The PDK used here is ASAP7 with modified .lib files: the timing, capacitance and power values were changed, while the .lef, .gds and wire RC files are unchanged. All results below are for the modified .lib, and differ from what the original PDK gives.

===== config.mk =====
export PLATFORM = asap7
export DESIGN_NAME = adder_arbiter
export DESIGN_NICKNAME = d
export VERILOG_FILES = /design/src/rtl/adder_arbiter.sv
export SDC_FILE = /design/constraint.sdc
export NUM_CORES = 1
export LEC_CHECK = 0
export BC_NLDM_LIB_FILES = /design/modified/asap7sc7p5t_AO_RVT_FF_nldm_211120.lib /design/modified/asap7sc7p5t_INVBUF_RVT_FF_nldm_220122.lib /design/modified/asap7sc7p5t_OA_RVT_FF_nldm_211120.lib /design/modified/asap7sc7p5t_SIMPLE_RVT_FF_nldm_211120.lib /design/modified/asap7sc7p5t_SEQ_RVT_FF_nldm_220123.lib
export BUFFER_PORTS_ARGS = -buffer_cell BUFx4_ASAP7_75t_R
export CAP_MARGIN = 20
export CORE_MARGIN = 1.5
export CORE_UTILIZATION = 35
export CORNER = BC
export DETAILED_ROUTE_END_ITERATION = 10
export PLACE_DENSITY = 0.81
export SETUP_SLACK_MARGIN = 2.0
export SLEW_MARGIN = 20
export SYNTH_ARGS = -nofsm -noshare
export SYNTH_HDL_FRONTEND = slang
export SYNTH_SLANG_ARGS = --single-unit

===== constraint.sdc =====
# times in ps, capacitances in fF
create_clock -name clk_i -period 440 [get_ports clk_i]
set_input_delay 88 -clock clk_i [delete_from_list [all_inputs] [get_ports clk_i]]
set_output_delay 88 -clock clk_i [all_outputs]
set_load 1 [all_outputs]

===== src/rtl/adder_arbiter.sv =====
`default_nettype none
// ============================================================================
//  Module   : adder_arbiter
//  Purpose  : Round-robin sharing of one registered adder (1-cycle latency)
//             among NUM_REQ requesters. The operation is tagged and the result
//             is returned to its owner in the cycle after the grant.
//  Options  : ADDER_ARB_LOCK_EN adds lock_i. A requester that holds lock_i
//             keeps the grant for up to LOCK_MAX consecutive cycles.
//  Revision : 1.0 - initial release
// ============================================================================
module adder_arbiter #(
    parameter  int NUM_REQ        = 4,
    parameter  int DATA_WIDTH_SUM = 20,
    parameter  int LOCK_MAX       = 8,
    localparam int ID_WIDTH       = $clog2(NUM_REQ)
) (
    input  logic                                clk_i,
    input  logic                                rst_i,
    input  logic [NUM_REQ-1:0]                  req_valid_i,
    input  logic [NUM_REQ*DATA_WIDTH_SUM-1:0]   req_summand_1_i,
    input  logic [NUM_REQ*DATA_WIDTH_SUM-1:0]   req_summand_2_i,
    output logic [NUM_REQ-1:0]                  req_ready_o,
    output logic                                adder_en_o,
    output logic [DATA_WIDTH_SUM-1:0]           adder_summand_1_o,
    output logic [DATA_WIDTH_SUM-1:0]           adder_summand_2_o,
    input  logic [DATA_WIDTH_SUM-1:0]           adder_sum_i,
    output logic [NUM_REQ-1:0]                  rsp_valid_o,
    output logic [ID_WIDTH-1:0]                 rsp_id_o,
    output logic [DATA_WIDTH_SUM-1:0]           rsp_sum_o,
`ifdef ADDER_ARB_LOCK_EN
    input  logic [NUM_REQ-1:0]                  lock_i,
`endif
    output logic [15:0]                         busy_cnt_o
);

    localparam logic [ID_WIDTH-1:0] C_LAST_ID  = ID_WIDTH'(NUM_REQ - 1);
    localparam logic [15:0]         C_BUSY_MAX = 16'hFFFF;

    // Unpacked views of the flattened request buses
    logic [DATA_WIDTH_SUM-1:0] w_summand_1 [NUM_REQ];
    logic [DATA_WIDTH_SUM-1:0] w_summand_2 [NUM_REQ];

    genvar gi;
    generate
        for (gi = 0; gi < NUM_REQ; gi++) begin : g_unpack
            assign w_summand_1[gi] = req_summand_1_i[gi*DATA_WIDTH_SUM +: DATA_WIDTH_SUM];
            assign w_summand_2[gi] = req_summand_2_i[gi*DATA_WIDTH_SUM +: DATA_WIDTH_SUM];
        end
    endgenerate

    logic [ID_WIDTH-1:0] ptr_q,       ptr_d;
    logic [NUM_REQ-1:0]  rsp_valid_q, rsp_valid_d;
    logic [ID_WIDTH-1:0] rsp_id_q,    rsp_id_d;
    logic [15:0]         busy_cnt_q,  busy_cnt_d;

    logic                w_grant;
    logic [ID_WIDTH-1:0] w_grant_idx;
    logic                w_lock_hit;

`ifdef ADDER_ARB_LOCK_EN
    localparam int LOCK_CNT_W = (LOCK_MAX < 2) ? 1 : $clog2(LOCK_MAX + 1);
    logic [LOCK_CNT_W-1:0] lock_cnt_q, lock_cnt_d;
`endif

    // Pick the first valid requester at or after the pointer; a lock can override
    always_comb begin
        int                  cand;
        logic [ID_WIDTH-1:0] cand_id;
        cand        = 0;
        cand_id     = '0;
        w_grant     = 1'b0;
        w_grant_idx = '0;
        w_lock_hit  = 1'b0;
        for (int i = 0; i < NUM_REQ; i++) begin
            cand    = (int'(ptr_q) + i) % NUM_REQ;
            cand_id = ID_WIDTH'(cand);
            if (!w_grant && req_valid_i[cand_id]) begin
                w_grant     = 1'b1;
                w_grant_idx = cand_id;
            end
        end
`ifdef ADDER_ARB_LOCK_EN
        // rsp_valid_q is the one-hot record of last cycle's grant. The lock is
        // honoured only while fewer than LOCK_MAX consecutive grants have occurred.
        if (rsp_valid_q[rsp_id_q] && lock_i[rsp_id_q] && req_valid_i[rsp_id_q] &&
            ((LOCK_CNT_W+1)'(lock_cnt_q) + 1'b1 < (LOCK_CNT_W+1)'(LOCK_MAX))) begin
            w_lock_hit  = 1'b1;
            w_grant     = 1'b1;
            w_grant_idx = rsp_id_q;
        end
`endif
        // No grant may be issued while reset is held
        if (rst_i) begin
            w_grant    = 1'b0;
            w_lock_hit = 1'b0;
        end
    end

    // Grant and adder-operand outputs
    always_comb begin
        req_ready_o       = '0;
        adder_en_o        = w_grant;
        adder_summand_1_o = '0;
        adder_summand_2_o = '0;
        if (w_grant) begin
            req_ready_o       = NUM_REQ'(1) << w_grant_idx;
            adder_summand_1_o = w_summand_1[w_grant_idx];
            adder_summand_2_o = w_summand_2[w_grant_idx];
        end
    end

    // Next-state: pointer advance, response tag, busy counter, lock counter
    always_comb begin
        ptr_d       = ptr_q;
        rsp_valid_d = req_ready_o;
        rsp_id_d    = rsp_id_q;
        busy_cnt_d  = busy_cnt_q;
        if (w_grant) begin
            rsp_id_d = w_grant_idx;
            if (!w_lock_hit) begin
                ptr_d = (w_grant_idx == C_LAST_ID) ? '0 : w_grant_idx + 1'b1;
            end
            if (busy_cnt_q != C_BUSY_MAX) begin
                busy_cnt_d = busy_cnt_q + 16'd1;
            end
        end
`ifdef ADDER_ARB_LOCK_EN
        lock_cnt_d = w_lock_hit ? lock_cnt_q + 1'b1 : '0;
`endif
    end

    // State registers with synchronous reset
    always_ff @(posedge clk_i) begin
        if (rst_i) begin
            ptr_q       <= '0;
            rsp_valid_q <= '0;
            rsp_id_q    <= '0;
            busy_cnt_q  <= '0;
`ifdef ADDER_ARB_LOCK_EN
            lock_cnt_q  <= '0;
`endif
        end else begin
            ptr_q       <= ptr_d;
            rsp_valid_q <= rsp_valid_d;
            rsp_id_q    <= rsp_id_d;
            busy_cnt_q  <= busy_cnt_d;
`ifdef ADDER_ARB_LOCK_EN
            lock_cnt_q  <= lock_cnt_d;
`endif
        end
    end

    assign rsp_valid_o = rsp_valid_q;
    assign rsp_id_o    = rsp_id_q;
    assign rsp_sum_o   = adder_sum_i;
    assign busy_cnt_o  = busy_cnt_q;

endmodule
`default_nettype wire


===== asap7_excerpts/config.mk =====
# Some lines of asap7/config.mk
# A value set with ?= is a default, which the design's own settings replace.
export DONT_USE_CELLS          = *x1p*_ASAP7* *xp*_ASAP7*
export DONT_USE_CELLS          += SDF* ICG*
export IO_PLACER_H             ?= M4
export IO_PLACER_V             ?= M5
export MIN_ROUTING_LAYER       ?= M2
export MIN_CLK_ROUTING_LAYER   ?= M4
export MAX_ROUTING_LAYER       ?= M7

===== asap7_excerpts/tech.lef =====
# Some lines of asap7/lef/asap7_tech_1x_201209.lef
LAYER M1
  TYPE ROUTING ;
  DIRECTION VERTICAL ;
  PITCH 0.036 ;
  WIDTH 0.018 ;
END M1
LAYER M2
  TYPE ROUTING ;
  DIRECTION HORIZONTAL ;
  WIDTH 0.018 ;
  PITCH 0.045 0.036 ;
END M2
LAYER M3
  TYPE ROUTING ;
  DIRECTION VERTICAL ;
  PITCH 0.036 ;
  WIDTH 0.018 ;
END M3
LAYER M4
  TYPE ROUTING ;
  DIRECTION HORIZONTAL ;
  PITCH 0.048 ;
  WIDTH 0.024 ;
END M4
LAYER M5
  TYPE ROUTING ;
  DIRECTION VERTICAL ;
  PITCH 0.048 ;
  WIDTH 0.024 ;
END M5
LAYER M6
  TYPE ROUTING ;
  DIRECTION HORIZONTAL ;
  PITCH 0.064 ;
  WIDTH 0.032 ;
END M6
LAYER M7
  TYPE ROUTING ;
  DIRECTION VERTICAL ;
  PITCH 0.064 ;
  WIDTH 0.032 ;
  TYPE ROUTING ;
  DIRECTION VERTICAL ;
END M7
# Some lines of asap7/lef/asap7sc7p5t_28_R_1x_220121a.lef
SITE asap7sc7p5t
  CLASS CORE ;
  SIZE 0.054 BY 0.270 ;
END asap7sc7p5t

===== asap7_excerpts/setRC.tcl =====
# Some lines of asap7/setRC.tcl
# Resistance in kohm and capacitance in fF, per um of wire. Final timing uses extracted values instead.
set_layer_rc -layer M2 -resistance 4.62311E-02 -capacitance 1.84542E-01
set_layer_rc -layer M3 -resistance 3.63251E-02 -capacitance 1.53955E-01
set_layer_rc -layer M4 -resistance 2.03083E-02 -capacitance 1.89434E-01
set_layer_rc -layer M5 -resistance 1.93005E-02 -capacitance 1.71593E-01
set_layer_rc -layer M6 -resistance 1.18619E-02 -capacitance 1.76146E-01
set_layer_rc -layer M7 -resistance 1.25311E-02 -capacitance 1.47030E-01
set_wire_rc -signal -resistance 3.23151E-02 -capacitance 1.73323E-01
set_wire_rc -clock -resistance 5.13971E-02 -capacitance 1.44549E-01

===== asap7_excerpts/modified/cells.lib =====
/* Modified .lib (not the original ASAP7 values) */
/* Excerpt of the modified library that the flow read. Cells: for some kinds of gate, the type with
   the most instances after synthesis of the first run. Some cells of the worst setup path after
   synthesis of the first run are included. Some of that path's arcs have their delay table, with
   only the index points near the path's slews and loads. Where several tables fit an arc's edges,
   the slowest sets its delay; tables that set no delay on this path are left out. Further tables
   are examples, with their first few index points only. Units and nominal conditions, the same in
   each file, are given once. Other cells, attributes and tables are omitted. */
/* /design/modified/asap7sc7p5t_AO_RVT_FF_nldm_211120.lib (modified) */
library (asap7sc7p5t_AO_RVT_FF_nldm_211120) {
  delay_model : table_lookup;
  capacitive_load_unit (1,ff);
  leakage_power_unit : "1pW";
  time_unit : "1ps";
  voltage_unit : "1V";
  input_threshold_pct_fall : 50;
  input_threshold_pct_rise : 50;
  nom_voltage : 0.77;
  output_threshold_pct_fall : 50;
  output_threshold_pct_rise : 50;
  slew_lower_threshold_pct_fall : 10;
  slew_lower_threshold_pct_rise : 10;
  slew_upper_threshold_pct_fall : 90;
  slew_upper_threshold_pct_rise : 90;
  lu_table_template (delay_template_7x7_x1) {
    variable_1 : input_net_transition;
    variable_2 : total_output_net_capacitance;
  }
  power_lut_template (power_template_7x7_x1) {
    variable_1 : input_transition_time;
    variable_2 : total_output_net_capacitance;
  }
  cell (AO21x1_ASAP7_75t_R) {
    area : 0.08748;
    leakage_power () {
      value : 68.8927;
    }
    pin (Y) {
      direction : output;
      function : "(A1 * A2) + (B)";
      timing () {
        related_pin : "A1";
        timing_sense : positive_unate;
        timing_type : combinational;
        cell_rise (delay_template_7x7_x1) {
          index_1 ("5, 10, 20");
          index_2 ("0.72, 1.44");
          values ( \
            "7.13719, 8.45385", \
            "7.64539, 8.96419", \
            "8.48679, 9.82972" \
          );
        }
      }
      internal_power () {
        related_pin : "B";
        when : "(!A1 * !A2)";
        rise_power (power_template_7x7_x1) {
          index_1 ("5, 10, 20");
          index_2 ("0.72, 1.44");
          values ( \
            "0.1283, 0.134336", \
            "0.122139, 0.127106", \
            "0.118532, 0.123035" \
          );
        }
      }
    }
    pin (A1) {
      direction : input;
      capacitance : 0.700609;
      rise_capacitance : 0.700609;
      fall_capacitance : 0.691105;
    }
    pin (A2) {
      direction : input;
      capacitance : 0.716615;
      rise_capacitance : 0.716615;
      fall_capacitance : 0.716421;
    }
    pin (B) {
      direction : input;
      capacitance : 0.716943;
      rise_capacitance : 0.708304;
      fall_capacitance : 0.716943;
    }
  }
}
/* /design/modified/asap7sc7p5t_INVBUF_RVT_FF_nldm_220122.lib (modified) */
library (asap7sc7p5t_INVBUF_RVT_FF_nldm_211120) {
  lu_table_template (delay_template_7x7_x1) {
    variable_1 : input_net_transition;
    variable_2 : total_output_net_capacitance;
  }
  cell (BUFx2_ASAP7_75t_R) {
    area : 0.0729;
    leakage_power () {
      value : 53.9267;
    }
    pin (Y) {
      direction : output;
      function : "A";
      timing () {
        related_pin : "A";
        timing_sense : positive_unate;
        timing_type : combinational;
        cell_fall (delay_template_7x7_x1) {
          index_1 ("5, 10, 20, 40");
          index_2 ("2.88, 5.76, 11.52");
          values ( \
            "8.73908, 10.8758, 14.7633", \
            "9.65726, 11.7775, 15.6639", \
            "11.4125, 13.5342, 17.397", \
            "14.1474, 16.3416, 20.255" \
          );
        }
      }
    }
    pin (A) {
      direction : input;
      capacitance : 0.738614;
      rise_capacitance : 0.738614;
      fall_capacitance : 0.738184;
    }
  }
  cell (INVx1_ASAP7_75t_R) {
    area : 0.04374;
    leakage_power () {
      value : 26.7453;
    }
    pin (Y) {
      direction : output;
      function : "!A";
      timing () {
        related_pin : "A";
        timing_sense : negative_unate;
        timing_type : combinational;
        cell_fall (delay_template_7x7_x1) {
          index_1 ("5, 10");
          index_2 ("1.44, 2.88, 5.76");
          values ( \
            "3.31697, 5.05926, 8.52758", \
            "4.12709, 5.91224, 9.34679" \
          );
        }
      }
    }
    pin (A) {
      direction : input;
      capacitance : 0.717902;
      rise_capacitance : 0.717862;
      fall_capacitance : 0.717902;
    }
  }
}
/* /design/modified/asap7sc7p5t_OA_RVT_FF_nldm_211120.lib (modified) */
library (asap7sc7p5t_OA_RVT_FF_nldm_211120) {
  lu_table_template (delay_template_7x7_x1) {
    variable_1 : input_net_transition;
    variable_2 : total_output_net_capacitance;
  }
  cell (OA211x2_ASAP7_75t_R) {
    area : 0.11664;
    pin (Y) {
      direction : output;
      function : "(A1 * B * C) + (A2 * B * C)";
      timing () {
        related_pin : "B";
        timing_sense : positive_unate;
        timing_type : combinational;
        when : "(A1 * A2 * C)";
        cell_fall (delay_template_7x7_x1) {
          index_1 ("5, 10");
          index_2 ("1.44, 2.88, 5.76");
          values ( \
            "19.9453, 22.1908, 25.7579", \
            "21.1805, 23.4235, 26.9987" \
          );
        }
      }
    }
    pin (A1) {
      direction : input;
      capacitance : 0.503284;
      rise_capacitance : 0.499074;
      fall_capacitance : 0.503284;
    }
    pin (A2) {
      direction : input;
      capacitance : 0.53049;
      rise_capacitance : 0.530162;
      fall_capacitance : 0.53049;
    }
    pin (B) {
      direction : input;
      capacitance : 0.406426;
      rise_capacitance : 0.406426;
      fall_capacitance : 0.400171;
    }
    pin (C) {
      direction : input;
      capacitance : 0.415953;
      rise_capacitance : 0.415953;
      fall_capacitance : 0.408402;
    }
  }
  cell (OA21x2_ASAP7_75t_R) {
    area : 0.10206;
    pin (Y) {
      direction : output;
      function : "(A1 * B) + (A2 * B)";
      timing () {
        related_pin : "A1";
        timing_sense : positive_unate;
        timing_type : combinational;
        cell_fall (delay_template_7x7_x1) {
          index_1 ("5, 10");
          index_2 ("1.44, 2.88");
          values ( \
            "13.2513, 15.19", \
            "14.0834, 16.0182" \
          );
        }
      }
    }
    pin (A1) {
      direction : input;
      capacitance : 0.575072;
      rise_capacitance : 0.567412;
      fall_capacitance : 0.575072;
    }
    pin (A2) {
      direction : input;
      capacitance : 0.603096;
      rise_capacitance : 0.603096;
      fall_capacitance : 0.603032;
    }
    pin (B) {
      direction : input;
      capacitance : 0.591779;
      rise_capacitance : 0.591779;
      fall_capacitance : 0.585204;
    }
  }
  cell (OAI21x1_ASAP7_75t_R) {
    area : 0.11664;
    leakage_power () {
      value : 51.2818;
    }
    pin (Y) {
      direction : output;
      function : "(!A1 * !A2) + (!B)";
    }
    pin (A1) {
      direction : input;
      capacitance : 1.15247;
      rise_capacitance : 1.15247;
      fall_capacitance : 1.13918;
    }
    pin (A2) {
      direction : input;
      capacitance : 1.0034;
      rise_capacitance : 1.00218;
      fall_capacitance : 1.0034;
    }
    pin (B) {
      direction : input;
      capacitance : 1.28237;
      rise_capacitance : 1.28179;
      fall_capacitance : 1.28237;
    }
  }
}
/* /design/modified/asap7sc7p5t_SIMPLE_RVT_FF_nldm_211120.lib (modified) */
library (asap7sc7p5t_SIMPLE_RVT_FF_nldm_250407) {
  lu_table_template (delay_template_7x7) {
    variable_1 : input_net_transition;
    variable_2 : total_output_net_capacitance;
  }
  power_lut_template (power_template_7x7) {
    variable_1 : input_transition_time;
    variable_2 : total_output_net_capacitance;
  }
  cell (AND2x2_ASAP7_75t_R) {
    area : 0.08748;
    cell_leakage_power : 76.7672;
    leakage_power () {
      value : 76.7672;
    }
    pin (Y) {
      direction : output;
      function : "(A * B)";
      timing () {
        related_pin : "B";
        timing_sense : positive_unate;
        timing_type : combinational;
        cell_fall (delay_template_7x7) {
          index_1 ("5, 10");
          index_2 ("1.44, 2.88, 5.76");
          values ( \
            "11.1435, 12.9381, 15.9944", \
            "12.4572, 14.2519, 17.311" \
          );
        }
      }
      internal_power () {
        related_pin : "B";
        rise_power (power_template_7x7) {
          index_1 ("5, 10");
          index_2 ("1.44, 2.88, 5.76");
          values ( \
            "0.369583, 0.381925, 0.393804", \
            "0.363995, 0.374783, 0.387864" \
          );
        }
      }
    }
    pin (A) {
      direction : input;
      capacitance : 0.701253;
      rise_capacitance : 0.701253;
      fall_capacitance : 0.687253;
    }
    pin (B) {
      direction : input;
      capacitance : 0.715494;
      rise_capacitance : 0.714412;
      fall_capacitance : 0.715494;
    }
  }
  cell (NAND2x1_ASAP7_75t_R) {
    area : 0.08748;
    cell_leakage_power : 48.195;
    leakage_power () {
      value : 48.195;
    }
    pin (Y) {
      direction : output;
      function : "(!A) + (!B)";
      timing () {
        related_pin : "A";
        timing_sense : negative_unate;
        timing_type : combinational;
        cell_rise (delay_template_7x7) {
          index_1 ("5, 10, 20");
          index_2 ("0.72, 1.44");
          values ( \
            "3.95502, 4.97617", \
            "4.79093, 5.81818", \
            "6.27009, 7.49236" \
          );
        }
      }
    }
    pin (A) {
      direction : input;
      capacitance : 1.12214;
      rise_capacitance : 1.12214;
      fall_capacitance : 1.08712;
    }
    pin (B) {
      direction : input;
      capacitance : 1.12377;
      rise_capacitance : 1.1221;
      fall_capacitance : 1.12377;
    }
  }
  cell (NOR2x1_ASAP7_75t_R) {
    area : 0.08748;
    cell_leakage_power : 33.9459;
    leakage_power () {
      value : 33.9459;
    }
    pin (Y) {
      direction : output;
      function : "(!A * !B)";
      timing () {
        related_pin : "A";
        timing_sense : negative_unate;
        timing_type : combinational;
        cell_rise (delay_template_7x7) {
          index_1 ("5, 10, 20");
          index_2 ("0.72, 1.44, 2.88");
          values ( \
            "5.35426, 6.84497, 9.76061", \
            "6.316, 7.85429, 10.7845", \
            "7.55503, 9.38909, 12.645" \
          );
        }
      }
    }
    pin (A) {
      direction : input;
      capacitance : 1.41627;
      rise_capacitance : 1.36858;
      fall_capacitance : 1.41627;
    }
    pin (B) {
      direction : input;
      capacitance : 1.43545;
      rise_capacitance : 1.43545;
      fall_capacitance : 1.4329;
    }
  }
  cell (OR4x1_ASAP7_75t_R) {
    area : 0.10206;
    cell_leakage_power : 77.1678;
    leakage_power () {
      value : 77.1678;
    }
    pin (Y) {
      direction : output;
      function : "(A) + (B) + (C) + (D)";
      timing () {
        related_pin : "C";
        timing_sense : positive_unate;
        timing_type : combinational;
        cell_fall (delay_template_7x7) {
          index_1 ("5, 10");
          index_2 ("0.72, 1.44");
          values ( \
            "16.5073, 18.4096", \
            "17.0969, 18.9905" \
          );
        }
      }
    }
    pin (A) {
      direction : input;
      capacitance : 0.906563;
      rise_capacitance : 0.906563;
      fall_capacitance : 0.904424;
    }
    pin (B) {
      direction : input;
      capacitance : 0.84683;
      rise_capacitance : 0.830959;
      fall_capacitance : 0.84683;
    }
    pin (C) {
      direction : input;
      capacitance : 0.845021;
      rise_capacitance : 0.827539;
      fall_capacitance : 0.845021;
    }
    pin (D) {
      direction : input;
      capacitance : 0.870011;
      rise_capacitance : 0.851005;
      fall_capacitance : 0.870011;
    }
  }
  cell (XNOR2x2_ASAP7_75t_R) {
    area : 0.16038;
    cell_leakage_power : 111.143;
    leakage_power () {
      value : 111.143;
    }
    pin (Y) {
      direction : output;
      function : "(A * B) + (!A * !B)";
      timing () {
        related_pin : "A";
        timing_sense : non_unate;
        timing_type : combinational;
        cell_rise (delay_template_7x7) {
          index_1 ("5, 10, 20");
          index_2 ("1.44, 2.88, 5.76");
          values ( \
            "12.6485, 14.0316, 16.5148", \
            "13.3533, 14.7397, 17.2204", \
            "14.5869, 15.9715, 18.4586" \
          );
        }
      }
    }
    pin (A) {
      direction : input;
      capacitance : 1.20129;
      rise_capacitance : 1.19417;
      fall_capacitance : 1.20129;
    }
    pin (B) {
      direction : input;
      capacitance : 1.12592;
      rise_capacitance : 1.12592;
      fall_capacitance : 1.01922;
    }
  }
}
/* /design/modified/asap7sc7p5t_SEQ_RVT_FF_nldm_220123.lib (modified) */
library (asap7sc7p5t_SEQ_RVT_FF_nldm_220123) {
  lu_table_template (delay_template_7x7) {
    variable_1 : input_net_transition;
    variable_2 : total_output_net_capacitance;
  }
  power_lut_template (passive_power_template_7x1) {
    variable_1 : input_transition_time;
  }
  cell (DFFHQNx1_ASAP7_75t_R) {
    area : 0.2916;
    leakage_power () {
      value : 128.093;
    }
    pin (QN) {
      direction : output;
      function : "IQN";
      timing () {
        related_pin : "CLK";
        timing_sense : non_unate;
        timing_type : rising_edge;
        cell_rise (delay_template_7x7) {
          index_1 ("5, 10");
          index_2 ("0.72, 1.44");
          values ( \
            "27.679, 30.4107", \
            "28.9688, 31.6678" \
          );
        }
      }
    }
    pin (CLK) {
      direction : input;
      capacitance : 0.631632;
      rise_capacitance : 0.626113;
      fall_capacitance : 0.631632;
      internal_power () {
        when : "(!D * !QN)";
        fall_power (passive_power_template_7x1) {
          index_1 ("5, 10, 20");
          values ( \
            "0.693441, 0.687844, 0.682862" \
          );
        }
      }
    }
    pin (D) {
      direction : input;
      capacitance : 0.751833;
      rise_capacitance : 0.751833;
      fall_capacitance : 0.7493;
    }
    ff (IQN,IQNN) {
      clocked_on : "CLK";
      next_state : "!D";
    }
  }
}

# results with the modified .lib
The excerpt's cells in the synthesized netlist of the first run
{"cell_type": "AND2x2", "n": 78, "area_um2": 6.823}
{"cell_type": "AO21x1", "n": 63, "area_um2": 5.511}
{"cell_type": "BUFx2", "n": 51, "area_um2": 3.718}
{"cell_type": "INVx1", "n": 29, "area_um2": 1.268}
{"cell_type": "DFFHQNx1", "n": 24, "area_um2": 6.998}
{"cell_type": "OR4x1", "n": 13, "area_um2": 1.327}
{"cell_type": "OAI21x1", "n": 8, "area_um2": 0.933}
{"cell_type": "NAND2x1", "n": 6, "area_um2": 0.525}
{"cell_type": "OA211x2", "n": 5, "area_um2": 0.583}
{"cell_type": "XNOR2x2", "n": 4, "area_um2": 0.642}
{"cell_type": "NOR2x1", "n": 4, "area_um2": 0.350}
{"cell_type": "OA21x2", "n": 2, "area_um2": 0.204}
{"cell_type": "types not in the excerpt (11)", "n": 110, "area_um2": 11.679}
{"cell_type": "total", "n": 397, "area_um2": 40.562}

Worst setup path after synthesis of the first run, arc by arc
OpenSTA, ideal clock, no wires.
{"block": "synth_launch", "path_kind": "in2out", "port_arrival_ps": 88.0}
{"cell_type": "INVx1", "pins": "A->Y", "edge_in_out": "rise->fall", "input_slew_ps": 0.0, "fanout": 3, "output_load_fF": 1.90, "cell_delay_ps": 3.1}
{"cell_type": "OA211x2", "pins": "B->Y", "edge_in_out": "fall->fall", "input_slew_ps": 5.2, "fanout": 2, "output_load_fF": 1.71, "cell_delay_ps": 20.4}
{"cell_type": "OA21x2", "pins": "A1->Y", "edge_in_out": "fall->fall", "input_slew_ps": 9.3, "fanout": 1, "output_load_fF": 0.74, "cell_delay_ps": 13.0}
{"cell_type": "BUFx2", "pins": "A->Y", "edge_in_out": "fall->fall", "input_slew_ps": 5.0, "fanout": 10, "output_load_fF": 7.71, "cell_delay_ps": 12.2}
{"cell_type": "BUFx2", "pins": "A->Y", "edge_in_out": "fall->fall", "input_slew_ps": 12.3, "fanout": 10, "output_load_fF": 7.86, "cell_delay_ps": 13.6}
{"cell_type": "AND3x1", "pins": "C->Y", "edge_in_out": "fall->fall", "input_slew_ps": 12.5, "fanout": 1, "output_load_fF": 0.85, "cell_delay_ps": 11.3}
{"cell_type": "OR4x1", "pins": "C->Y", "edge_in_out": "fall->fall", "input_slew_ps": 5.5, "fanout": 1, "output_load_fF": 0.72, "cell_delay_ps": 16.5}
{"cell_type": "AND2x2", "pins": "B->Y", "edge_in_out": "fall->fall", "input_slew_ps": 6.5, "fanout": 1, "output_load_fF": 1.00, "cell_delay_ps": 11.0}
{"block": "synth_capture", "arrival_time_ps": 189.2, "required_time_ps": 352.0, "path_slack_ps": 162.8}

# results with the modified .lib
==> qor_table.md, run 1 <==
| Step | Metric | This run |
|---|---|---|
| status | Outcome | completed |
| power and ir drop | Power density over the cells | 5860 nW/um^2 |
| floorplanning | Die Y | 13.8 microns |
| power and ir drop | Max VDD drop | 2.56 mV |
| critical path | Cell family with most CP delay | buffers and inverters |
| critical path | R2R Setup Slk | 261 ps |
| clocking | Clock tree from TritonCTS | built |
| power and ir drop | Static leakage | 0.0336 uW |
| power and ir drop | Share of total power in combinational logic | 0.650 |
| synth | Share of synthesized registers carrying an async set or reset | 0 |
| detailed routing | Sum of routed wire segments on M2 | 534 microns |
| hold path | Worst hold path class | flip-flop to flip-flop |
| critical path | Delay of the slowest cell on the worst path | 38 ps |
| floorplanning | Floorplan die area | 189 sq um |
| finish | Cell area after layout | 63.5 sq um |
| hold path | Hold endpoint | rsp_id_o[0] |
| finish | P&R area growth vs syn | 56.6% |
| power and ir drop | Fraction of power consumed by sequential logic | 0.233 |
| job | Number of max-cap violations | 0 |
| clocking | Number of buffers created by CTS | 3 |
| grt | First-pass GRT wire length | 2390 microns |
| power and ir drop | Clk pwr share | 0.117 |
| synth | Yosys warns | 1 |
| clocking | CTS HTree Levels | 1 |
| timing | Unrepaired setup endpoints after global routing | no |
| grt | All-layer global routing usage | 0.0968 |
| floorplanning | Core area | 113 sq um |
| synth | Number of storage elements in the synthesis netlist | 24 |
| hold path | Launch point of the worst hold path | rsp_id_o[0] |
| power and ir drop | Switching Power | 138 uW |
| critical path | Maximum fanout encountered on the critical timing path | 25 |
| detailed routing | Antenna-violating nets left | 0 |
| placement | Placed standard-cell area | 63.2 sq um |
| critical path | Arrival @ worst endpoint | 249 ps |
| critical path | Depth of the worst register-to-register path | 6 |
| placement | Placer's final routability congestion estimate | 0.555 |
| critical path | Number of buffers and inverters on the critical path | 4 |
| finish | Number of nets in the layout | 774 |
| grt | Vias in the first global route | 4292 |
| synth | Total standard cell area after synthesis | 40.6 sq um |
| clocking | CTS sink cnt | 24 |
| timing | Period utilization | 0.767 |
| critical path | Crit path max-delay cell type | AND2x2_ASAP7_75t_R |
| grt | Maximum number of pins on one net before global-route repair | 43 |
| critical path | Beginning of the worst register-to-register path | busy_cnt_o[1] |
| synth | Most used standard cells in the synthesized netlist | AND2x2_ASAP7_75t_R, AO21x1_ASAP7_75t_R, AND3x1_ASAP7_75t_R |
| critical path | Critical-path cell list | BUFx4, INVx1, NAND2x1, INVx1, AND2x2, AO22x1, BUFx4 |
| placement | Number of buffers added on ports | 232 |
| floorplanning | Initial core utilization | 0.358 |
| floorplanning | Number of placement rows | 39 |
| synth | Post-synth cell types | 23 |
| finish | Antenna fix cells | 0 |
| clocking | Insertion delay to the later sink of the worst-skew pair | 23 ps |
| floorplanning | Die extent in x | 13.8 microns |
| synth | Share of the synthesized area in the top cell type | 0.173 |
| critical path | Nature of the critical path startpoint | input pin |
| clocking | Clock-pin slew on the worst setup and hold paths | 11 ps |
| detailed routing | Length of routed M4 wiring | 252 microns |
| hold path | Worst Hold Path Cells | 1 |
| timing | Accumulated negative setup slack | 0 ps |
| timing | Worst setup skew after layout | 1.19 ps |
| clocking | Hold_buf cts | 0 |
| timing | Slew at the pin with the worst max-slew slack | 129 ps |
| placement | Post-detail-place hpwl | 1330 microns |
| synth | Ys flop type | DFFHQNx1_ASAP7_75t_R |
| critical path | Critical setup path kind | input pin to primary output |
| synth | Largest cells by area after synthesis | DFFHQNx1_ASAP7_75t_R, AND2x2_ASAP7_75t_R, AO21x1_ASAP7_75t_R, AND3x1_ASAP7_75t_R, AO22x1_ASAP7_75t_R |
| clocking | Worst-case clock buffer depth | 2 |
| critical path | R2R Path End | busy_cnt_o[6] |
| synth | Cell taking the most area after synthesis | DFFHQNx1_ASAP7_75t_R |
| detailed routing | Per-cell via count in the routed design | 6.86 |
| timing | Final Slew Violations | 0 |
| timing | Final critical delay including setup and external delays | 337 ps |
| synth | Synthesized area per cell | 0.102 sq um |
| timing | Rel. slew slack | 0.596 |
| timing | Max frequency | 2960 MHz |
| detailed routing | Post-Route WL | 1580 microns |
| detailed routing | First-iteration detailed-routing DRC count | 62 |
| grt | Total overflow reported by the global router | 0 |
| detailed routing | WL per Instance | 2.38 microns |
| detailed routing | Post-route DRC | 0 |
| power and ir drop | Internal portion of total power | 235 uW |
| synth | Most repeated cell in the gate-level netlist after synthesis | AND2x2_ASAP7_75t_R |
| finish | Fin util | 0.562 |
| critical path | Critical path data required time | 352 ps |
| detailed routing | Pre-Repair DR Iteration Count | 3 |
| synth | Sequential area share after synthesis | 0.173 |
| timing | Final hold viol count | 0 |
| detailed routing | Via Count | 4558 |
| clocking | Clock root buffer | BUFx4_ASAP7_75t_R |
| synth | Synthesized Nets | 583 |
| timing | Setup-violating endpoint count in the final report | 0 |
| floorplanning | Number of ports placed on the die boundary | 273 |
| power and ir drop | Switching Fraction | 0.370 |
| critical path | Setup crit end kind | primary output |
| clocking | Total setup buffers inserted after CTS | 0 |
| clocking | Quantity of gates resized following cts | 0 |
| finish | Ratio of cells with drive above 1 in the final layout | 0.582 |
| detailed routing | M3 WL | 637 microns |
| synth | Post-Synthesis Cells | 397 |
-- cells by family after synthesis --
kind of cell / Yosys count / synth area share
flops: 24 / 0.173
xor+xnor: 4 / 0.0158
compound gates: 114 / 0.298
simple gates: 175 / 0.391
buf+inv: 80 / 0.123
-- how the worst max path moves through the flow --
stage                   startpoint  slack (ps)               endpoint  cells past startpoint
floorplan           req_valid_i[1]         163  adder_summand_1_o[14]                      8
global placement    req_valid_i[1]         103  adder_summand_1_o[11]                      8
detailed placement  req_valid_i[1]         102  adder_summand_2_o[19]                      8
CTS                 req_valid_i[1]         102  adder_summand_2_o[19]                      8
global route                 rst_i          96  adder_summand_2_o[11]                      7
finish                       rst_i         103  adder_summand_2_o[11]                      7
-- flip-flops by register name (all words and copies together), names as in the netlist --
signal,count
busy_cnt_o,16
rsp_valid_o,4
ptr_q,2
rsp_id_o,2
-- power by group through the flow --
| stage | sequential (uW) | combinational [uW] | clock, uW |
|---|---|---|---|
| after CTS | 86.8 | 243 | 43.8 |
| after detailed placement | 89.1 | 242 | 0 |
| after floorplan | 88.5 | 149 | 0 |
| final | 86.8 | 242 | 43.5 |
| after global placement | 88.9 | 241 | 0 |
| after global routing | 87.0 | 253 | 46.0 |
-- cell type report --
cell class,count,area (sq um)
fillers,604,49.6
clock buffers,3,0.306
flip-flops and latches,24,7.00
well taps,78,2.27
repair buffers,237,24.1
multi-input cells,293,28.6
inverters,29,1.27
-- routing by layer --
| metal | vias to the layer above | global-route usage | part of all wire |
|---|---|---|---|
| M7 | - | 0 | 0 |
| M6 | 4 | 0.00193 | 0.0019 |
| M5 | 2 | 0.0516 | 0.098 |
| M4 | 176 | 0.0546 | 0.16 |
| M3 | 394 | 0.171 | 0.40 |
| M2 | 2230 | 0.201 | 0.34 |
| M1 | 1752 | - | - |
-- metrics by stage --
step | power, uW | hold slack (ps) | instances | worst slack [ps]
after global placement | 330 | 30.1 | 661 | 103
after detailed placement | 331 | 30.3 | 661 | 102
after global routing | 385 | 31.6 | 664 | 96.0
after CTS | 374 | 30.8 | 664 | 102
final | 373 | 30.7 | 664 | 103
after floorplan | 237 | 27.6 | 397 | 163
-- layout by cell type, fill, tap and decap left out, types with 4 or more instances in the layout --
master and n:
AO22x1_ASAP7_75t_R 29, OR4x1_ASAP7_75t_R 13, OR4x2_ASAP7_75t_R 6, INVx1_ASAP7_75t_R 29, NAND2x1_ASAP7_75t_R 6, XNOR2x2_ASAP7_75t_R 4
AND3x1_ASAP7_75t_R 59, AND2x2_ASAP7_75t_R 78, DFFHQNx1_ASAP7_75t_R 24, AO21x1_ASAP7_75t_R 63, OA211x2_ASAP7_75t_R 5, NOR2x1_ASAP7_75t_R 4
BUFx4_ASAP7_75t_R 235, BUFx3_ASAP7_75t_R 5, OAI21x1_ASAP7_75t_R 8
Power figures use the tool's default switching activity.
==> inputs of run 2 (changes only) <==
==> constraint.sdc (replaced) <==
# times in ps, capacitances in fF
create_clock -name clk_i -period 330 [get_ports clk_i]
set_input_delay 66 -clock clk_i [delete_from_list [all_inputs] [get_ports clk_i]]
set_output_delay 66 -clock clk_i [all_outputs]
set_load 1 [all_outputs]
# results with the modified .lib
==> run 2 against run 1 <==
- register-to-register slack worse by 110 ps
- sequential share of layout area hardly changed
- global-route usage hardly changed
- combinational power is 34% higher
- sequential cell count stayed put
- sequential power is 34% higher
- die area stayed put
- utilization is 0.21 points higher
- total power is 33% higher
==> qor_table.md, run 2 (synthesis gave the netlist of run 1 again) <==
| Step | Metric | This run | Change |
|---|---|---|---|
| status | Outcome | completed |  |
| finish | Number of nets in the layout | 776 | +0.26% |
| power and ir drop | Switching Fraction | 0.368 | -0.00243 |
| detailed routing | Per-cell via count in the routed design | 6.87 | about the same |
| critical path | Number of buffers and inverters on the critical path | 3 | -1 |
| timing | Final setup margin | 41.6 ps | -61.0 ps |
| power and ir drop | Pwr Total | 497 uW | +33% |
| grt | Vias in the first global route | 4229 | -1.5% |
| finish | P&R area growth vs syn | 57.2% |  |
| critical path | Maximum fanout encountered on the critical timing path | 33 | +32% |
| finish | Fin util | 0.564 | +0.00206 |
| critical path | Critical path data required time | 264 ps | -88 ps |
| timing | Unrepaired setup endpoints after global routing | no |  |
| clocking | Quantity of gates resized following cts | 0 | unchanged |
| grt | First-pass GRT wire length | 2380 microns | about the same |
| floorplanning | Floorplan die area | 189 sq um | unchanged |
| detailed routing | WL per Instance | 2.38 microns | about the same |
| critical path | Arrival @ worst endpoint | 222 ps | -27 ps |
| clocking | Insertion delay to the later sink of the worst-skew pair | 23 ps | about the same |
| power and ir drop | Internal portion of total power | 314 uW | +34% |
| placement | Placer's final routability congestion estimate | 0.556 | about the same |
| power and ir drop | Clk pwr share | 0.115 | -0.002 |
| power and ir drop | Max VDD drop | 2.94 mV | +15% |
| timing | Setup-violating endpoint count in the final report | 0 | unchanged |
| floorplanning | Die extent in x | 13.8 microns | unchanged |
| power and ir drop | Static leakage | 0.0337 uW | +0.38% |
| grt | Maximum number of pins on one net before global-route repair | 41 | -4.7% |
| detailed routing | Via Count | 4573 | +0.33% |
| power and ir drop | Share of total power in combinational logic | 0.652 | +0.002 |
| timing | Final Slew Violations | 0 | unchanged |
| timing | Rel. slew slack | 0.742 | +0.146 |
| grt | Total overflow reported by the global router | 0 | unchanged |
| power and ir drop | Power density over the cells | 7790 nW/um^2 | +33% |
| critical path | Critical setup path kind | input pin to primary output |  |
| critical path | Setup crit end kind | primary output |  |
| floorplanning | Die Y | 13.8 microns | unchanged |
| clocking | Number of buffers created by CTS | 3 | unchanged |
| timing | Final critical delay including setup and external delays | 288 ps |  |
| detailed routing | Post-Route WL | 1590 microns | +0.25% |
| timing | Period utilization | 0.874 |  |
| placement | Number of buffers added on ports | 232 | unchanged |
| clocking | Clock tree from TritonCTS | built |  |
| clocking | Clock root buffer | BUFx4_ASAP7_75t_R |  |
| power and ir drop | Switching Power | 183 uW | +32% |
| critical path | Crit path max-delay cell type | AO221x1_ASAP7_75t_R |  |
| clocking | Total setup buffers inserted after CTS | 0 | unchanged |
| timing | Post-Route Hold Slack | 30.2 ps | -0.501 ps |
| critical path | Cell family with most CP delay | compound AO/OA/AOI/OAI gates |  |
| placement | Post-detail-place hpwl | 1350 microns | +0.93% |
| finish | Commonest cells after routing, fill and taps aside | BUFx4_ASAP7_75t_R, AND2x2_ASAP7_75t_R, AO21x1_ASAP7_75t_R, AND3x1_ASAP7_75t_R |  |
| clocking | CTS HTree Levels | 1 | unchanged |
| timing | Slew at the pin with the worst max-slew slack | 82.6 ps | -46.7 ps |
| placement | Worst setup slack before clock tree synthesis | 53.6 ps | -47.9 ps |
| floorplanning | Number of ports placed on the die boundary | 273 | unchanged |
| finish | Antenna fix cells | 0 | unchanged |
| floorplanning | Core area | 113 sq um | unchanged |
| detailed routing | Antenna-violating nets left | 0 | unchanged |
| grt | All-layer global routing usage | 0.0968 | about the same |
| detailed routing | Pre-Repair DR Iteration Count | 2 | -1 |
| finish | Ratio of cells with drive above 1 in the final layout | 0.583 | +0.00142 |
| finish | Most common cell after layout, fill and taps aside | BUFx4_ASAP7_75t_R |  |
| clocking | Clock-pin slew on the worst setup and hold paths | 11 ps | about the same |
| timing | Max frequency | 3470 MHz |  |
| clocking | Hold_buf cts | 0 | unchanged |
| critical path | Delay of the slowest cell on the worst path | 37 ps | about the same |
| clocking | CTS sink cnt | 24 | unchanged |
| job | Number of max-cap violations | 0 | unchanged |
| detailed routing | First-iteration detailed-routing DRC count | 60 | -3.2% |
| critical path | Critical-path cell list | BUFx4, AND2x2, AO21x1, AO221x1, BUFx3, AND2x2, AO22x1, BUFx4 |  |
| clocking | Worst-case clock buffer depth | 2 | unchanged |
| timing | Accumulated negative setup slack | 0 ps | unchanged |
| timing | Worst setup skew after layout | 1.31 ps | +0.117 ps |
| critical path | Nature of the critical path startpoint | input pin |  |
| power and ir drop | Fraction of power consumed by sequential logic | 0.233 | about the same |
| floorplanning | Number of placement rows | 39 | unchanged |
| finish | Flip-flop count of the largest register, all copies and words added | 16 | unchanged |
| timing | Final hold viol count | 0 | unchanged |
| floorplanning | Initial core utilization | 0.358 | unchanged |
| hold path | Worst hold path class | flip-flop to flip-flop |  |
| detailed routing | Post-route DRC | 0 | unchanged |
[run 2: cell count changes in the layout (fill, tap and decap cells not counted)]
cell,before,now
BUFx3_ASAP7_75t_R,5,6
BUFx6f_ASAP7_75t_R,0,1
[run 2: worst paths after layout]
check,cells past startpoint,to,slack (ps),start
worst max-delay path,8,adder_summand_1_o[11],42,req_valid_i[0]
worst min-delay path,1,rsp_id_o[1],30,rsp_id_o[1]
worst max register to register,6,ptr_q[1],151,ptr_q[1]
worst min register to register,1,rsp_id_o[1],30,rsp_id_o[1]
[run 2: per-layer routing]
metal / GRT usage / part of all wire / wire (microns)
M2: 0.190 / 0.32 / 513
M3: 0.175 / 0.41 / 648
M4: 0.0634 / 0.17 / 268
M5: 0.0499 / 0.096 / 153
M6: 0.00193 / 0.0019 / 3
M7: 0 / 0 / 0
[run 2: metrics by stage]
stage | instance area, sq um | cells
floorplan | 40.6 | 397
global placement | 63.5 | 663
detailed placement | 63.5 | 663
CTS | 63.8 | 666
global route | 63.8 | 666
finish | 63.8 | 666
[run 2: power groups by stage]
stage,registers [uW],logic (uW),clock network [uW]
final,116,324,57.1
after global routing,116,338,61.4
after CTS,116,326,57.9
after detailed placement,119,325,0
after global placement,119,323,0
after floorplan,118,198,0
[run 2: final cells by class]
cell class / instances / area [sq um]
clock buffers: 3 / 0.306
fillers: 628 / 49.4
inverters: 29 / 1.27
multi-input cells: 293 / 28.6
flip-flops and latches: 24 / 7.00
well taps: 78 / 2.27
repair buffers: 239 / 24.3
==> inputs of run 3 (changes only) <==
--- a/config.mk
+++ b/config.mk
@@ -9,10 +9,10 @@
 export BUFFER_PORTS_ARGS = -buffer_cell BUFx4_ASAP7_75t_R
 export CAP_MARGIN = 20
 export CORE_MARGIN = 1.5
-export CORE_UTILIZATION = 35
+export CORE_UTILIZATION = 41
 export CORNER = BC
 export DETAILED_ROUTE_END_ITERATION = 10
-export PLACE_DENSITY = 0.81
+export PLACE_DENSITY = 0.91
 export SETUP_SLACK_MARGIN = 2.0
 export SLEW_MARGIN = 20
 export SYNTH_ARGS = -nofsm -noshare
# results with the modified .lib
==> run 3 against run 2 <==
- final cell count shrank 0.75%
- critical path type unchanged
- combinational power is essentially flat
- utilization grew 9.8 points
- sequential share of layout area is essentially flat
- global-route usage grew 0.88 points
- clock skew grew 1.2 ps
- count of clock-buffer cells in the layout is the same
- non-clock buffer count is the same
==> qor_table.md, run 3 (synthesis gave the netlist of run 1 again) <==
| Step | Metric | This run | Change |
|---|---|---|---|
| clocking | Clock root buffer | BUFx2_ASAP7_75t_R |  |
| clocking | Insertion delay to the later sink of the worst-skew pair | 23 ps | about the same |
| power and ir drop | Internal portion of total power | 305 uW | -2.9% |
| detailed routing | Post-route DRC | 0 | unchanged |
| critical path | Cell family with most CP delay | compound AO/OA/AOI/OAI gates |  |
| detailed routing | Via Count | 4552 | -0.46% |
| finish | Flip-flop count of the largest register, all copies and words added | 16 | unchanged |
| placement | Worst setup slack before clock tree synthesis | 68.7 ps | +15.1 ps |
| finish | Commonest cells after routing, fill and taps aside | BUFx4_ASAP7_75t_R, AND2x2_ASAP7_75t_R, AO21x1_ASAP7_75t_R, AND3x1_ASAP7_75t_R |  |
| finish | Filler cells | 548 | -13% |
| critical path | Delay of the slowest cell on the worst path | 35 ps | -2 ps |
| timing | Unrepaired setup endpoints after global routing | no |  |
| power and ir drop | Power density over the cells | 7730 nW/um^2 | -0.77% |
| grt | Maximum number of pins on one net before global-route repair | 58 | +41% |
| timing | Max frequency | 3630 MHz | +4.7% |
| clocking | CTS HTree Levels | 1 | unchanged |
| timing | Setup-violating endpoint count in the final report | 0 | unchanged |
| critical path | Nature of the critical path startpoint | input pin |  |
| power and ir drop | Pwr Total | 491 uW | -1.1% |
| clocking | Total setup buffers inserted after CTS | 0 | unchanged |
| clocking | Worst-case clock buffer depth | 2 | unchanged |
| critical path | Crit path max-delay cell type | AND2x2_ASAP7_75t_R |  |
| detailed routing | Per-cell via count in the routed design | 6.89 | +0.29% |
| critical path | Arrival @ worst endpoint | 210 ps | -13 ps |
| placement | Placer's final routability congestion estimate | 0.567 | +1.9% |
| timing | Period utilization | 0.835 | -0.0388 |
| critical path | Number of buffers and inverters on the critical path | 4 | +1 |
| floorplanning | Die Y | 12.9 microns | -5.9% |
| timing | Final setup margin | 54.4 ps | +12.8 ps |
| floorplanning | Floorplan die area | 168 sq um | -12% |
| power and ir drop | Fraction of power consumed by sequential logic | 0.233 | about the same |
| clocking | Clock tree from TritonCTS | built |  |
| finish | Number of nets in the layout | 776 | unchanged |
| critical path | Most frequent cell on the critical path | BUFx4_ASAP7_75t_R |  |
| floorplanning | Number of placement rows | 36 | -7.7% |
| placement | Number of placed cells counting well taps | 657 | -0.90% |
| critical path | Stages on the worst setup path | 8 | unchanged |
| power and ir drop | Switching Power | 186 uW | +2.0% |
| timing | Rel. slew slack | 0.749 | +0.00725 |
| critical path | Setup crit end kind | primary output |  |
| job | Number of max-cap violations | 0 | unchanged |
| placement | Post-detail-place hpwl | 1300 microns | -3.2% |
| timing | Slew at the pin with the worst max-slew slack | 80.3 ps | -2.32 ps |
| critical path | Critical setup path kind | input pin to primary output |  |
| clocking | Clock-pin slew on the worst setup and hold paths | 21 ps | +9 ps |
| clocking | CTS sink cnt | 24 | unchanged |
| timing | Final critical delay including setup and external delays | 276 ps | -12.8 ps |
| floorplanning | Number of ports placed on the die boundary | 273 | unchanged |
| detailed routing | WL per Instance | 2.33 microns | -2.3% |
| timing | Accumulated negative setup slack | 0 ps | unchanged |
| detailed routing | Antenna-violating nets left | 0 | unchanged |
| clocking | Number of buffers created by CTS | 3 | unchanged |
| floorplanning | Die extent in x | 12.9 microns | -5.9% |
| placement | Number of buffers added on ports | 232 | unchanged |
| detailed routing | First-iteration detailed-routing DRC count | 107 | +78% |
| power and ir drop | Static leakage | 0.0337 uW | -0.16% |
| finish | Area of the multi-input gates | 28.6 sq um | unchanged |
| finish | Area taken by flip-flops and latches | 7.00 sq um | unchanged |
| grt | All-layer global routing usage | 0.106 | +0.00882 |
| finish | Ratio of cells with drive above 1 in the final layout | 0.584 | +0.000707 |
| clocking | Hold_buf cts | 0 | unchanged |
| detailed routing | Pre-Repair DR Iteration Count | 3 | +1 |
| critical path | Depth of the worst register-to-register path | 6 | unchanged |
| floorplanning | Core area | 96.1 sq um | -15% |
| hold path | Worst Hold Path Cells | 1 | unchanged |
| finish | Most common cell after layout, fill and taps aside | BUFx4_ASAP7_75t_R |  |
| timing | Worst setup skew after layout | 2.51 ps | +1.21 ps |
| hold path | Worst hold path class | flip-flop to flip-flop |  |
| finish | Number of non-filler instances in the completed layout | 661 | -0.75% |
| status | Outcome | completed |  |
| power and ir drop | Switching Fraction | 0.379 | +0.0115 |
| finish | P&R area growth vs syn | 56.6% |  |
| finish | Antenna fix cells | 0 | unchanged |
| power and ir drop | Share of total power in combinational logic | 0.655 | +0.003 |
| critical path | Maximum fanout encountered on the critical timing path | 37 | +12% |
| critical path | Critical path data required time | 264 ps | about the same |
| clocking | Quantity of gates resized following cts | 0 | unchanged |
| timing | Final hold viol count | 0 | unchanged |
| finish | Cell area after layout | 63.5 sq um | -0.37% |
| grt | Vias in the first global route | 4437 | +4.9% |
| grt | Total overflow reported by the global router | 0 | unchanged |
| placement | Placed standard-cell area | 63.2 sq um | -0.37% |
| grt | First-pass GRT wire length | 2280 microns | -4.3% |
| detailed routing | Post-Route WL | 1540 microns | -3.0% |
| power and ir drop | Clk pwr share | 0.113 | -0.002 |
| power and ir drop | Max VDD drop | 2.48 mV | -16% |
| critical path | Critical-path cell list | BUFx4, INVx1, OA211x2, OA21x2, BUFx3, AND2x2, AO22x1, BUFx4 |  |
| timing | Final Slew Violations | 0 | unchanged |
| floorplanning | Initial core utilization | 0.422 | +0.0638 |
-- run 3: cell count changes in the layout (fill, tap and decap cells not counted), sizes merged --
cell and delta:
INV +1
-- run 3: area by class of cell --
type / instances / share of cell area
inverters: 29 / 0.0200
clock buffers: 3 / 0.00344
multi-input cells: 293 / 0.450
repair buffers: 239 / 0.382
flip-flops and latches: 24 / 0.110
clock inverters: 1 / 0.00138
well taps: 72 / 0.0330
-- run 3: power groups by stage --
stage / registers, uW / clock network [uW] / logic [uW]
3_3_place_gp: 118 / 0 / 319
6_report: 114 / 55.3 / 321
3_5_place_dp: 118 / 0 / 322
5_1_grt: 115 / 59.7 / 336
2_1_floorplan: 118 / 0 / 198
4_1_cts: 114 / 55.7 / 323
-- run 3: worst paths after layout --
kind / start / end / slack, ps
max: req_valid_i[1] / adder_summand_2_o[4] / 54
min: rsp_id_o[0] / rsp_id_o[0] / 29
max reg2reg: busy_cnt_o[1] / busy_cnt_o[10] / 148
min reg2reg: rsp_id_o[0] / rsp_id_o[0] / 29
-- run 3: per-stage QoR --
stage	hold WS (ps)	util
floorplan	27.6	-
global placement	28.5	0.658
detailed placement	28.5	0.658
CTS	28.7	0.662
global route	29.5	0.662
finish	28.7	0.662
-- run 3: per-layer routing --
| layer | global-route usage | vias to the layer above | share of wire | wire length [microns] |
|---|---|---|---|---|
| M3 | 0.199 | 416 | 0.42 | 641 |
| M1 | - | 1757 | - | - |
| M6 | 0.00262 | 0 | 0.0019 | 3 |
| M2 | 0.207 | 2205 | 0.29 | 447 |
| M4 | 0.0543 | 164 | 0.18 | 273 |
| M7 | 0 | - | 0 | 0 |
| M5 | 0.0593 | 10 | 0.11 | 172 |
